`src/rtl/dmem_arbiter.sv`:
```
// dmem_arbiter
//   Shares the single-port data memory between the pipeline MEM stage and an
//   external (debug / program-loader) requester. The pipeline normally wins.
//   A saturating starvation counter forces one external slot after
//   STARVE_LIMIT consecutive pipeline wins while the external port waits.
//   The synchronous DMEM read word is routed back to whichever side issued
//   the read on the previous cycle.
//
// Ports
//   clock, reset          sole clock; synchronous active-high reset
//   in_pipe_load/store    pipeline request (store wins if both are set)
//   in_pipe_addr          pipeline address
//   in_pipe_wr_word       pipeline store data
//   out_pipe_stall        pipeline lost arbitration this cycle
//   out_pipe_rd_word      pipeline load data, cycle after a granted load
//   in_ext_req/we         external request / write-not-read, held until ack
//   in_ext_addr           external address
//   in_ext_wr_word        external write data
//   out_ext_ack           external request granted this cycle
//   out_ext_rd_valid      external read data valid
//   out_ext_rd_word       external read data
//   out_mem_addr          DMEM address
//   out_mem_wr_word       DMEM write data
//   out_mem_write_en      DMEM write enable
//   in_mem_rd_word        DMEM read data, one cycle after the address

module dmem_arbiter #(
    parameter int DMEM_ADDR_WIDTH = 12,
    parameter int DMEM_WORD_WIDTH = 16,
    parameter int STARVE_LIMIT    = 4,
    parameter int CNT_WIDTH       = 3
) (
    input  logic                       clock,
    input  logic                       reset,
    input  logic                       in_pipe_load,
    input  logic                       in_pipe_store,
    input  logic [DMEM_ADDR_WIDTH-1:0] in_pipe_addr,
    input  logic [DMEM_WORD_WIDTH-1:0] in_pipe_wr_word,
    output logic                       out_pipe_stall,
    output logic [DMEM_WORD_WIDTH-1:0] out_pipe_rd_word,
    input  logic                       in_ext_req,
    input  logic                       in_ext_we,
    input  logic [DMEM_ADDR_WIDTH-1:0] in_ext_addr,
    input  logic [DMEM_WORD_WIDTH-1:0] in_ext_wr_word,
    output logic                       out_ext_ack,
    output logic                       out_ext_rd_valid,
    output logic [DMEM_WORD_WIDTH-1:0] out_ext_rd_word,
    output logic [DMEM_ADDR_WIDTH-1:0] out_mem_addr,
    output logic [DMEM_WORD_WIDTH-1:0] out_mem_wr_word,
    output logic                       out_mem_write_en,
    input  logic [DMEM_WORD_WIDTH-1:0] in_mem_rd_word
);

    localparam logic [CNT_WIDTH-1:0] STARVE_MAX = CNT_WIDTH'(STARVE_LIMIT);

    logic                 pipe_req;
    logic                 grant_ext;
    logic                 grant_pipe;
    logic [CNT_WIDTH-1:0] cnt;
    logic                 pipe_rd_pend;
    logic                 ext_rd_pend;

    // Grants are suppressed during reset so every DMEM-facing and
    // requester-facing output reads as idle while reset is held.
    always_comb begin
        pipe_req   = in_pipe_load | in_pipe_store;
        grant_ext  = !reset && in_ext_req && (!pipe_req || cnt == STARVE_MAX);
        grant_pipe = !reset && pipe_req && !grant_ext;
    end

    always_comb begin
        out_mem_addr     = '0;
        out_mem_wr_word  = '0;
        out_mem_write_en = 1'b0;
        if (grant_ext) begin
            out_mem_addr     = in_ext_addr;
            out_mem_wr_word  = in_ext_wr_word;
            out_mem_write_en = in_ext_we;
        end else if (grant_pipe) begin
            out_mem_addr     = in_pipe_addr;
            out_mem_wr_word  = in_pipe_wr_word;
            out_mem_write_en = in_pipe_store;
        end
    end

    // Pending flags are still live during the reset cycle, so the read-data
    // outputs are gated by reset to drop an in-flight read immediately.
    always_comb begin
        out_ext_ack      = grant_ext;
        out_pipe_stall   = pipe_req && grant_ext;
        out_pipe_rd_word = (pipe_rd_pend && !reset) ? in_mem_rd_word : '0;
        out_ext_rd_valid = ext_rd_pend && !reset;
        out_ext_rd_word  = (ext_rd_pend && !reset) ? in_mem_rd_word : '0;
    end

    always_ff @(posedge clock) begin
        if (reset) begin
            cnt          <= '0;
            pipe_rd_pend <= 1'b0;
            ext_rd_pend  <= 1'b0;
        end else begin
            if (grant_ext || !in_ext_req) begin
                cnt <= '0;
            end else if (grant_pipe && cnt != STARVE_MAX) begin
                cnt <= cnt + CNT_WIDTH'(1);
            end
            // A combined load+store is treated as a store: no read return.
            pipe_rd_pend <= grant_pipe && in_pipe_load && !in_pipe_store;
            ext_rd_pend  <= grant_ext && !in_ext_we;
        end
    end

endmodule

```
`config.mk`:
```
export PLATFORM = ihp-sg13g2
export DESIGN_NAME = dmem_arbiter
export DESIGN_NICKNAME = d
export VERILOG_FILES = /design/src/rtl/dmem_arbiter.sv
export SDC_FILE = /design/constraint.sdc
export NUM_CORES = 1
export LEC_CHECK = 0
export ABC_AREA = 0
export BUFFER_PORTS_ARGS = -buffer_cell sg13g2_buf_2
export CAP_MARGIN = 20
export CORE_UTILIZATION = 40
export DETAILED_ROUTE_END_ITERATION = 10
export PLACE_DENSITY_LB_ADDON = 0.12
export SYNTH_ARGS = -nofsm -noshare
export SYNTH_HDL_FRONTEND = slang
export SYNTH_SLANG_ARGS = --single-unit
```
`constraint.sdc`:
```
create_clock -name clock -period 2 [get_ports clock]
set_input_delay 0.4 -clock clock [delete_from_list [all_inputs] [get_ports clock]]
set_output_delay 0.4 -clock clock [all_outputs]
set_load 0.02 [all_outputs]
```
# After elaboration in Yosys (flattened, before gate mapping)
# Index checks and enable logic that the tools add are counted.
# Widths: inputs -> output; s select.
# totals
reg_bits,5
latch_bits,0
mem_bits_rw,0
rom_bits,0
in_bits,78
out_inout_bits,64
wordCells,35
mem_count,0
# classes
addsub,1
mul,0
n_div,0
magnitude_cmp,0
n_eq_ne,2
shifts,0
muxes,8
bitwise_logic,1
n_reduce_logical,20
# ops
operator,n
$mux 16,4
$mux 12,2
$logic_and 1x1->1,11
$logic_not 1->1,6
$add 3x1->3 const B,1
$eq 3x3->1 const B,1
$ne 3x3->1 const B,1
$logic_or 1x1->1,2
$mux 1,2
$reduce_or 2->1,1
$or 1x1->1,1

# Depth between registers and ports, before layout
# Gate-level depths: netlist (run 1).
# logic_depth
ltp_word,8
depth_mapped,5
ltp_nobuf,4

# Worst setup path after synthesis (run 1)
# OpenSTA, ideal clock, no wires.
# synth_path
kind,input-to-output
startpoint,in in_ext_req
endpoint,out out_mem_addr[0]
arrival_time_ns,0.965
t_required_ns,1.600
slack_ns,0.635
path_stages,5
path_buffers,1
path_cell_list,and2_2 -> a21oi_2 -> buf_8 -> nand2_2 -> a21oi_2
# synth_via
elab_chain_cells,6
# synth_lines
element,line,text
start: declaration,41,"input logic in_ext_req,"
$logic_and 1x1->1 (*) (2 in a row),67,grant_ext = !reset && in_ext_req && (!pipe_req || cnt == STARVE_MAX);
$logic_not 1->1,68,grant_pipe = !reset && pipe_req && !grant_ext;
$logic_and 1x1->1,68,
$mux 12,79,end else if (grant_pipe) begin
$mux 12 (*),75,if (grant_ext) begin
end: declaration,48,"output logic [DMEM_ADDR_WIDTH-1:0] out_mem_addr,"
# Mark *: on every way between the ends. The rest lies on a longest branch, timed or not.

# Worst setup path in the final report (run 1)
# Same ends and word-level chain as after synthesis.

==> results of run 1 <==
==> synthesized netlist by cell type <==
library cell | n | area share
buf_2 | 6 | 0.027
a21oi_1 | 10 | 0.046
xnor2_1 | 1 | 0.0073
a22oi_1 | 1 | 0.0055
nor3_1 | 1 | 0.0046
and3_1 | 1 | 0.0064
nand2b_1 | 2 | 0.0091
a21oi_2 | 21 | 0.15
nor2b_2 | 2 | 0.013
and2_1 | 32 | 0.15
xor2_1 | 1 | 0.0073
and2_2 | 1 | 0.0055
dfrbpq_1 | 5 | 0.12
nand2_2 | 20 | 0.11
nor2_1 | 5 | 0.018
nor2_2 | 2 | 0.011
nand2_1 | 13 | 0.047
buf_1 | 3 | 0.011
tiehi | 1 | 0.0036
nor2b_1 | 1 | 0.0046
buf_8 | 2 | 0.024
or2_1 | 28 | 0.13
nand3b_1 | 1 | 0.0064
inv_1 | 28 | 0.077
a21o_1 | 1 | 0.0064
==> flip-flops by register name (all words and copies together) (netlist names) <==
| register | count |
|---|---|
| cnt | 3 |
| ext_rd_pend | 1 |
| pipe_rd_pend | 1 |
==> how the worst max path moves through the flow <==
| stage | startpoint | to | depth (start not counted) |
|---|---|---|---|
| after CTS | in_ext_req | out_mem_addr[0] | 7 |
| after detailed placement | in_ext_req | out_mem_addr[0] | 7 |
| after global routing | in_ext_req | out_mem_addr[2] | 7 |
| final | in_ext_req | out_mem_addr[0] | 7 |
| after floorplan | in_ext_req | out_mem_addr[0] | 5 |
| after global placement | in_ext_req | out_mem_wr_word[14] | 7 |
==> layout make-up <==
cell class                      instances  area [sq um]
Clock buffer                            3         43.55
Sequential cell                         5         244.9
Clock inverter                          1         5.443
Fill cell                             279          1399
Multi-Input combinational cell        144          1461
Inverter                               28         152.4
Timing Repair Buffer                  159          1426
Tie cell                                5         36.29
==> routing by layer <==
metal,up-vias,routed length [um],track usage
Metal1,876,-,-
Metal2,625,3646,0.2098
Metal3,16,3470,0.1457
Metal4,0,73,0
Metal5,-,0,0
==> power breakdown <==
part           total (mW)  internal, mW  switching [mW]
sequential          0.140         0.139         0.00153
combinational       0.190        0.0921          0.0981
clock              0.0820        0.0560          0.0259
==> layout by cell type, fill, tap and decap left out, types with 2 or more instances in the layout <==
master	n
a21oi_2	21
or2_1	28
nand2_2	20
tiehi	5
buf_4	3
nand2b_1	2
buf_2	141
nand2_1	13
a21oi_1	10
inv_1	29
buf_1	17
nor2_2	2
nor2b_2	2
and2_1	32
nor2_1	5
dfrbpq_1	5
==> kinds of logic (layout without fill, tap and decap cells) <==
family,after synthesis,after routing,synth area share
other,1,5,0.003650
XOR/XNOR,2,2,0.01460
AND/OR/NAND/NOR,109,109,0.5091
buffers and inverters,39,191,0.1387
AO/OA/AOI/OAI,33,33,0.2108
flip-flops,5,5,0.1232
==> stage by stage <==
stage	cells	worst slack, ps	util	instance area [sq um]	power [mW]
after floorplan	193	634.9	-	2018	0.2367
after global placement	341	316.2	0.6963	3320	0.3288
after detailed placement	341	288.3	0.6963	3320	0.3318
after CTS	345	284.5	0.7066	3369	0.4148
after global routing	345	206.3	0.7066	3369	0.4367
final	345	284.6	0.7066	3369	0.4122
==> worst register-to-register path, stage by stage, from the launching register on <==
cell      delay, ps
dfrbpq_1        220
nor2_2          120
a22oi_1         210
nor3_1          120
==> results.py, run 1 <==
metrics = {
    "logic_synthesis": {
        "synthCells": 189,
        "synth_area_sq_um": 1989,
        "ys_seq_area_frac": 0.1232,
        "synth_seq_cells": 5,
        "ys_types": 25,
        "yosysWarningCount": 1,
        "syn_area_per_cell_sq_um": 10.52,
    },
    "clock_network": {
        "clk_latency_ps": 160,
        "clock_sinks": 5,
        "clockBufferDepth": 2,
        "cts_root_buf": "buf_4",
        "cts_hold_buf": 0,
        "cts-htree-levels": 1,
        "cts_buffers": 3,
        "cts_setup_buffers": 0,
        "path_clk_slew_ps": 30,
        "cts_tree": "done",
        "post_cts_resized": 0,
    },
    "route": {
        "avgViaCountPerCell": 4.397,
        "drcViolationCount": 0,
        "drt-initial-drc-count": 63,
        "antenna_left": 0,
        "drtPass1Iterations": 4,
        "drt_wl_total_um": 7191,
        "wl_per_cell_um": 20.84,
        "num_vias": 1517,
    },
    "setup_path": {
        "cp-start-kind": "input port",
        "cp_slowest_cell": "a22oi_1",
        "cp-end-kind": "primary output",
        "path_delay_family": "buffers and inverters",
        "r2r_cells": 3,
        "slowest_delay_ps": 240,
        "cp_max_fo": 8,
        "path_cells": "buf_2 > and2_2 > a22oi_1 > buf_1 > or2_1 > a21oi_2 > buf_2",
        "r2r_slack_ps": 1190,
        "crit_arrival_ps": 1320,
        "cpMostUsedCell": "buf_2",
        "cp.required_ps": 1600,
        "r2r-end": "ext_rd_pend$_SDFF_PP0_",
        "reg2reg_from": "cnt[0]$_SDFFE_PP0P_",
        "crit_type": "in2out",
        "critPathBufInv": 3,
    },
    "global_route": {
        "grt_pass1_wl_um": 10810,
        "grt_overflow": 0,
        "grt_max_degree": 9,
        "grt_antenna_before_repair": 0,
        "grt_usage": 0.08701,
        "grt_pass1_vias": 1566,
    },
    "finish": {
        "syn_to_final_growth_pct": 69.43,
        "antenna_cells": 0,
        "drive_above_1_share": 0.5536,
        "nNetsFinal": 424,
    },
    "timing": {
        "fin_crit_ps": 1715,
        "finalCritPeriodShare": 0.8577,
        "drv_fanout": 0,
        "rsz0062_at_grt": "false",
        "finalSetupViolCount": 0,
        "tightestPinTransition_ps": 299.7,
        "relSlewSlack": 0.8805,
        "hold_violations": 0,
        "max_clock_freq_ghz": 0.5830,
        "fin_setup_tns_ps": 0,
        "fin_worst_skew_ps": 0.4938,
        "drv_slew": 0,
        "fin_hold_ws_ps": 333.3,
    },
    "worst_hold_path": {
        "holdPathEnd": "cnt[0]$_SDFFE_PP0P_",
        "hold_start": "cnt[0]$_SDFFE_PP0P_",
        "hp-class": "reg2reg",
        "hold_depth": 1,
    },
    "die": {
        "die_w_um": 105.5,
        "taps": 0,
        "design.core.area_sq_um": 4768,
        "dieArea_sq_um": 11130,
        "num_rows": 18,
        "chipHeight_um": 105.5,
        "ioPinCount": 142,
        "start_util": 0.4170,
    },
    "place": {
        "gp_congestion": 0.5979,
        "io_buffers": 141,
        "hpwl_um": 6594,
    },
    "power": {
        "max-vdd-ir-drop_uv": 1976,
        "power_per_cell_area_nw_per_um2": 122.3,
        "p_leak_nw": 109.6,
    },
    "run_status": {
        "run_status": "finished, final reports clean",
    },
    "run": {
        "maxCapViolCount": 0,
    },
}
(Power assumes the default switching activity.)
==> run 2: changes to the inputs <==
--- a/config.mk
+++ b/config.mk
@@ -8,6 +8,7 @@
 export ABC_AREA = 0
 export BUFFER_PORTS_ARGS = -buffer_cell sg13g2_buf_2
 export CAP_MARGIN = 20
+export CORE_MARGIN = 20
 export CORE_UTILIZATION = 40
 export DETAILED_ROUTE_END_ITERATION = 10
 export PLACE_DENSITY_LB_ADDON = 0.12
==> run 2 against run 1 <==
Sequential power about the same. Global-route usage down 0.051 points. Worst setup slack worse by 4.1 ps. Flip-flop and latch count unchanged. Largest power group unchanged.
==> results.py, run 2 (synthesis gave the netlist of run 1 again) <==
metrics = {
    "timing": {
        "finalCritPeriodShare": 0.8598,
        "drv_slew": 0,
        "tightestPinTransition_ps": 282.3,
        "fin_worst_skew_ps": 0.2311,
        "finalSetupViolCount": 0,
        "max_clock_freq_ghz": 0.5816,
        "fin_setup_tns_ps": 0,
        "relSlewSlack": 0.8874,
        "rsz0062_at_grt": "false",
        "drv_fanout": 0,
        "fin_crit_ps": 1720,
        "hold_violations": 0,
    },
    "die": {
        "taps": 0,
        "ioPinCount": 142,
        "start_util": 0.4416,
        "die_w_um": 110.5,
        "num_rows": 17,
        "design.core.area_sq_um": 4503,
        "chipHeight_um": 110.5,
        "dieArea_sq_um": 12210,
    },
    "worst_hold_path": {
        "hp-class": "reg2reg",
        "hold_depth": 1,
    },
    "finish": {
        "top_regs": "cnt (3), ext_rd_pend (1), pipe_rd_pend (1)",
        "largest_reg_flops": 3,
        "regMostFlops": "cnt",
        "fin_cells": 343,
        "layout_commonest_cell": "buf_2",
        "drive_above_1_share": 0.5569,
        "nNetsFinal": 422,
        "syn_to_final_growth_pct": 67.97,
        "antenna_cells": 0,
        "final_cell_mix": "buf_2 (142), and2_1 (32), inv_1 (29), or2_1 (28), a21oi_2 (21)",
    },
    "route": {
        "drcViolationCount": 0,
        "route.layer.metal2.wl_um": 4099,
        "drtPass1Iterations": 4,
        "num_vias": 1520,
        "antenna_left": 0,
        "wl_per_cell_um": 23.14,
        "avgViaCountPerCell": 4.431,
        "metal3_length_um": 3788,
        "metal4_wirelength_um": 49,
        "drt_wl_total_um": 7937,
        "drt-initial-drc-count": 87,
    },
    "global_route": {
        "grt_antenna_before_repair": 0,
        "grt_pass1_vias": 1522,
        "grt_max_degree": 9,
        "grt_usage": 0.08650,
        "grt_pass1_wl_um": 11410,
        "grt_overflow": 0,
    },
    "power": {
        "p_leak_nw": 94.64,
        "power_per_cell_area_nw_per_um2": 123.7,
        "max-vdd-ir-drop_uv": 1830,
    },
    "clock_network": {
        "clockBufferDepth": 2,
        "cts_setup_buffers": 0,
        "clock_sinks": 5,
        "cts_hold_buf": 0,
        "cts_buffers": 3,
        "post_cts_resized": 0,
        "cts_tree": "done",
        "cts-htree-levels": 1,
        "cts_root_buf": "buf_4",
        "clk_latency_ps": 160,
        "path_clk_slew_ps": 30,
    },
    "place": {
        "io_buffers": 141,
        "dp.cells": 339,
        "hpwl_um": 7239,
        "gp_congestion": 0.6142,
    },
    "setup_path": {
        "r2r_cells": 3,
        "crit_arrival_ps": 1320,
        "cp-end-kind": "primary output",
        "crit_type": "in2out",
        "cp_max_fo": 8,
        "cp.required_ps": 1600,
        "cp-start-kind": "input port",
    },
    "run_status": {
        "run_status": "finished, final reports clean",
    },
    "run": {
        "maxCapViolCount": 0,
    },
}
==> run 2: final cells by class <==
type | instances | area [sq um]
flip-flops and latches | 5 | 244.9
multi-input cells | 144 | 1461
fillers | 260 | 1163
inverters | 28 | 152.4
clock inverters | 1 | 5.443
tie cells | 5 | 36.29
repair buffers | 157 | 1397
clock buffers | 3 | 43.55
==> run 2: final timing paths <==
kind	startpoint	endpoint	slack [ps]
min reg2reg	cnt[0]$_SDFFE_PP0P_	cnt[0]$_SDFFE_PP0P_	330
max	in_ext_req	out_mem_wr_word[14]	280
min	cnt[0]$_SDFFE_PP0P_	cnt[0]$_SDFFE_PP0P_	330
max reg2reg	cnt[0]$_SDFFE_PP0P_	ext_rd_pend$_SDFF_PP0_	1210
==> run 2: worst max-delay path, stage by stage <==
cell	delay [ps]
buf_2	70
and2_2	100
a22oi_1	230
buf_1	220
or2_1	120
a21oi_2	60
buf_2	110
==> run 2: stage by stage <==
stage                       util  hold slack [ps]  setup slack, ps  power [mW]  cell area [sq um]
after floorplan                -            301.0            634.9      0.2367               2018
after global placement    0.7309            321.2            295.4      0.3272               3291
after detailed placement  0.7309            320.2            274.7      0.3310               3291
after CTS                 0.7417            329.3            273.9      0.4163               3340
after global routing      0.7417            342.8            193.5      0.4367               3340
final                     0.7417            331.7            280.5      0.4133               3340
==> run 2: where the power goes <==
part,total [mW],internal (mW),switching (mW)
registers,0.140,0.139,0.00158
clock network,0.0834,0.0561,0.0273
logic,0.190,0.0902,0.0996
total,0.413,0.285,0.128
==> run 2: routing by layer <==
layer | vias to the layer above | track usage | part of all wire
Metal5 | - | 0 | 0
Metal4 | 0 | 0 | 0.0062
Metal3 | 13 | 0.1427 | 0.48
Metal2 | 635 | 0.2117 | 0.52
Metal1 | 872 | - | -
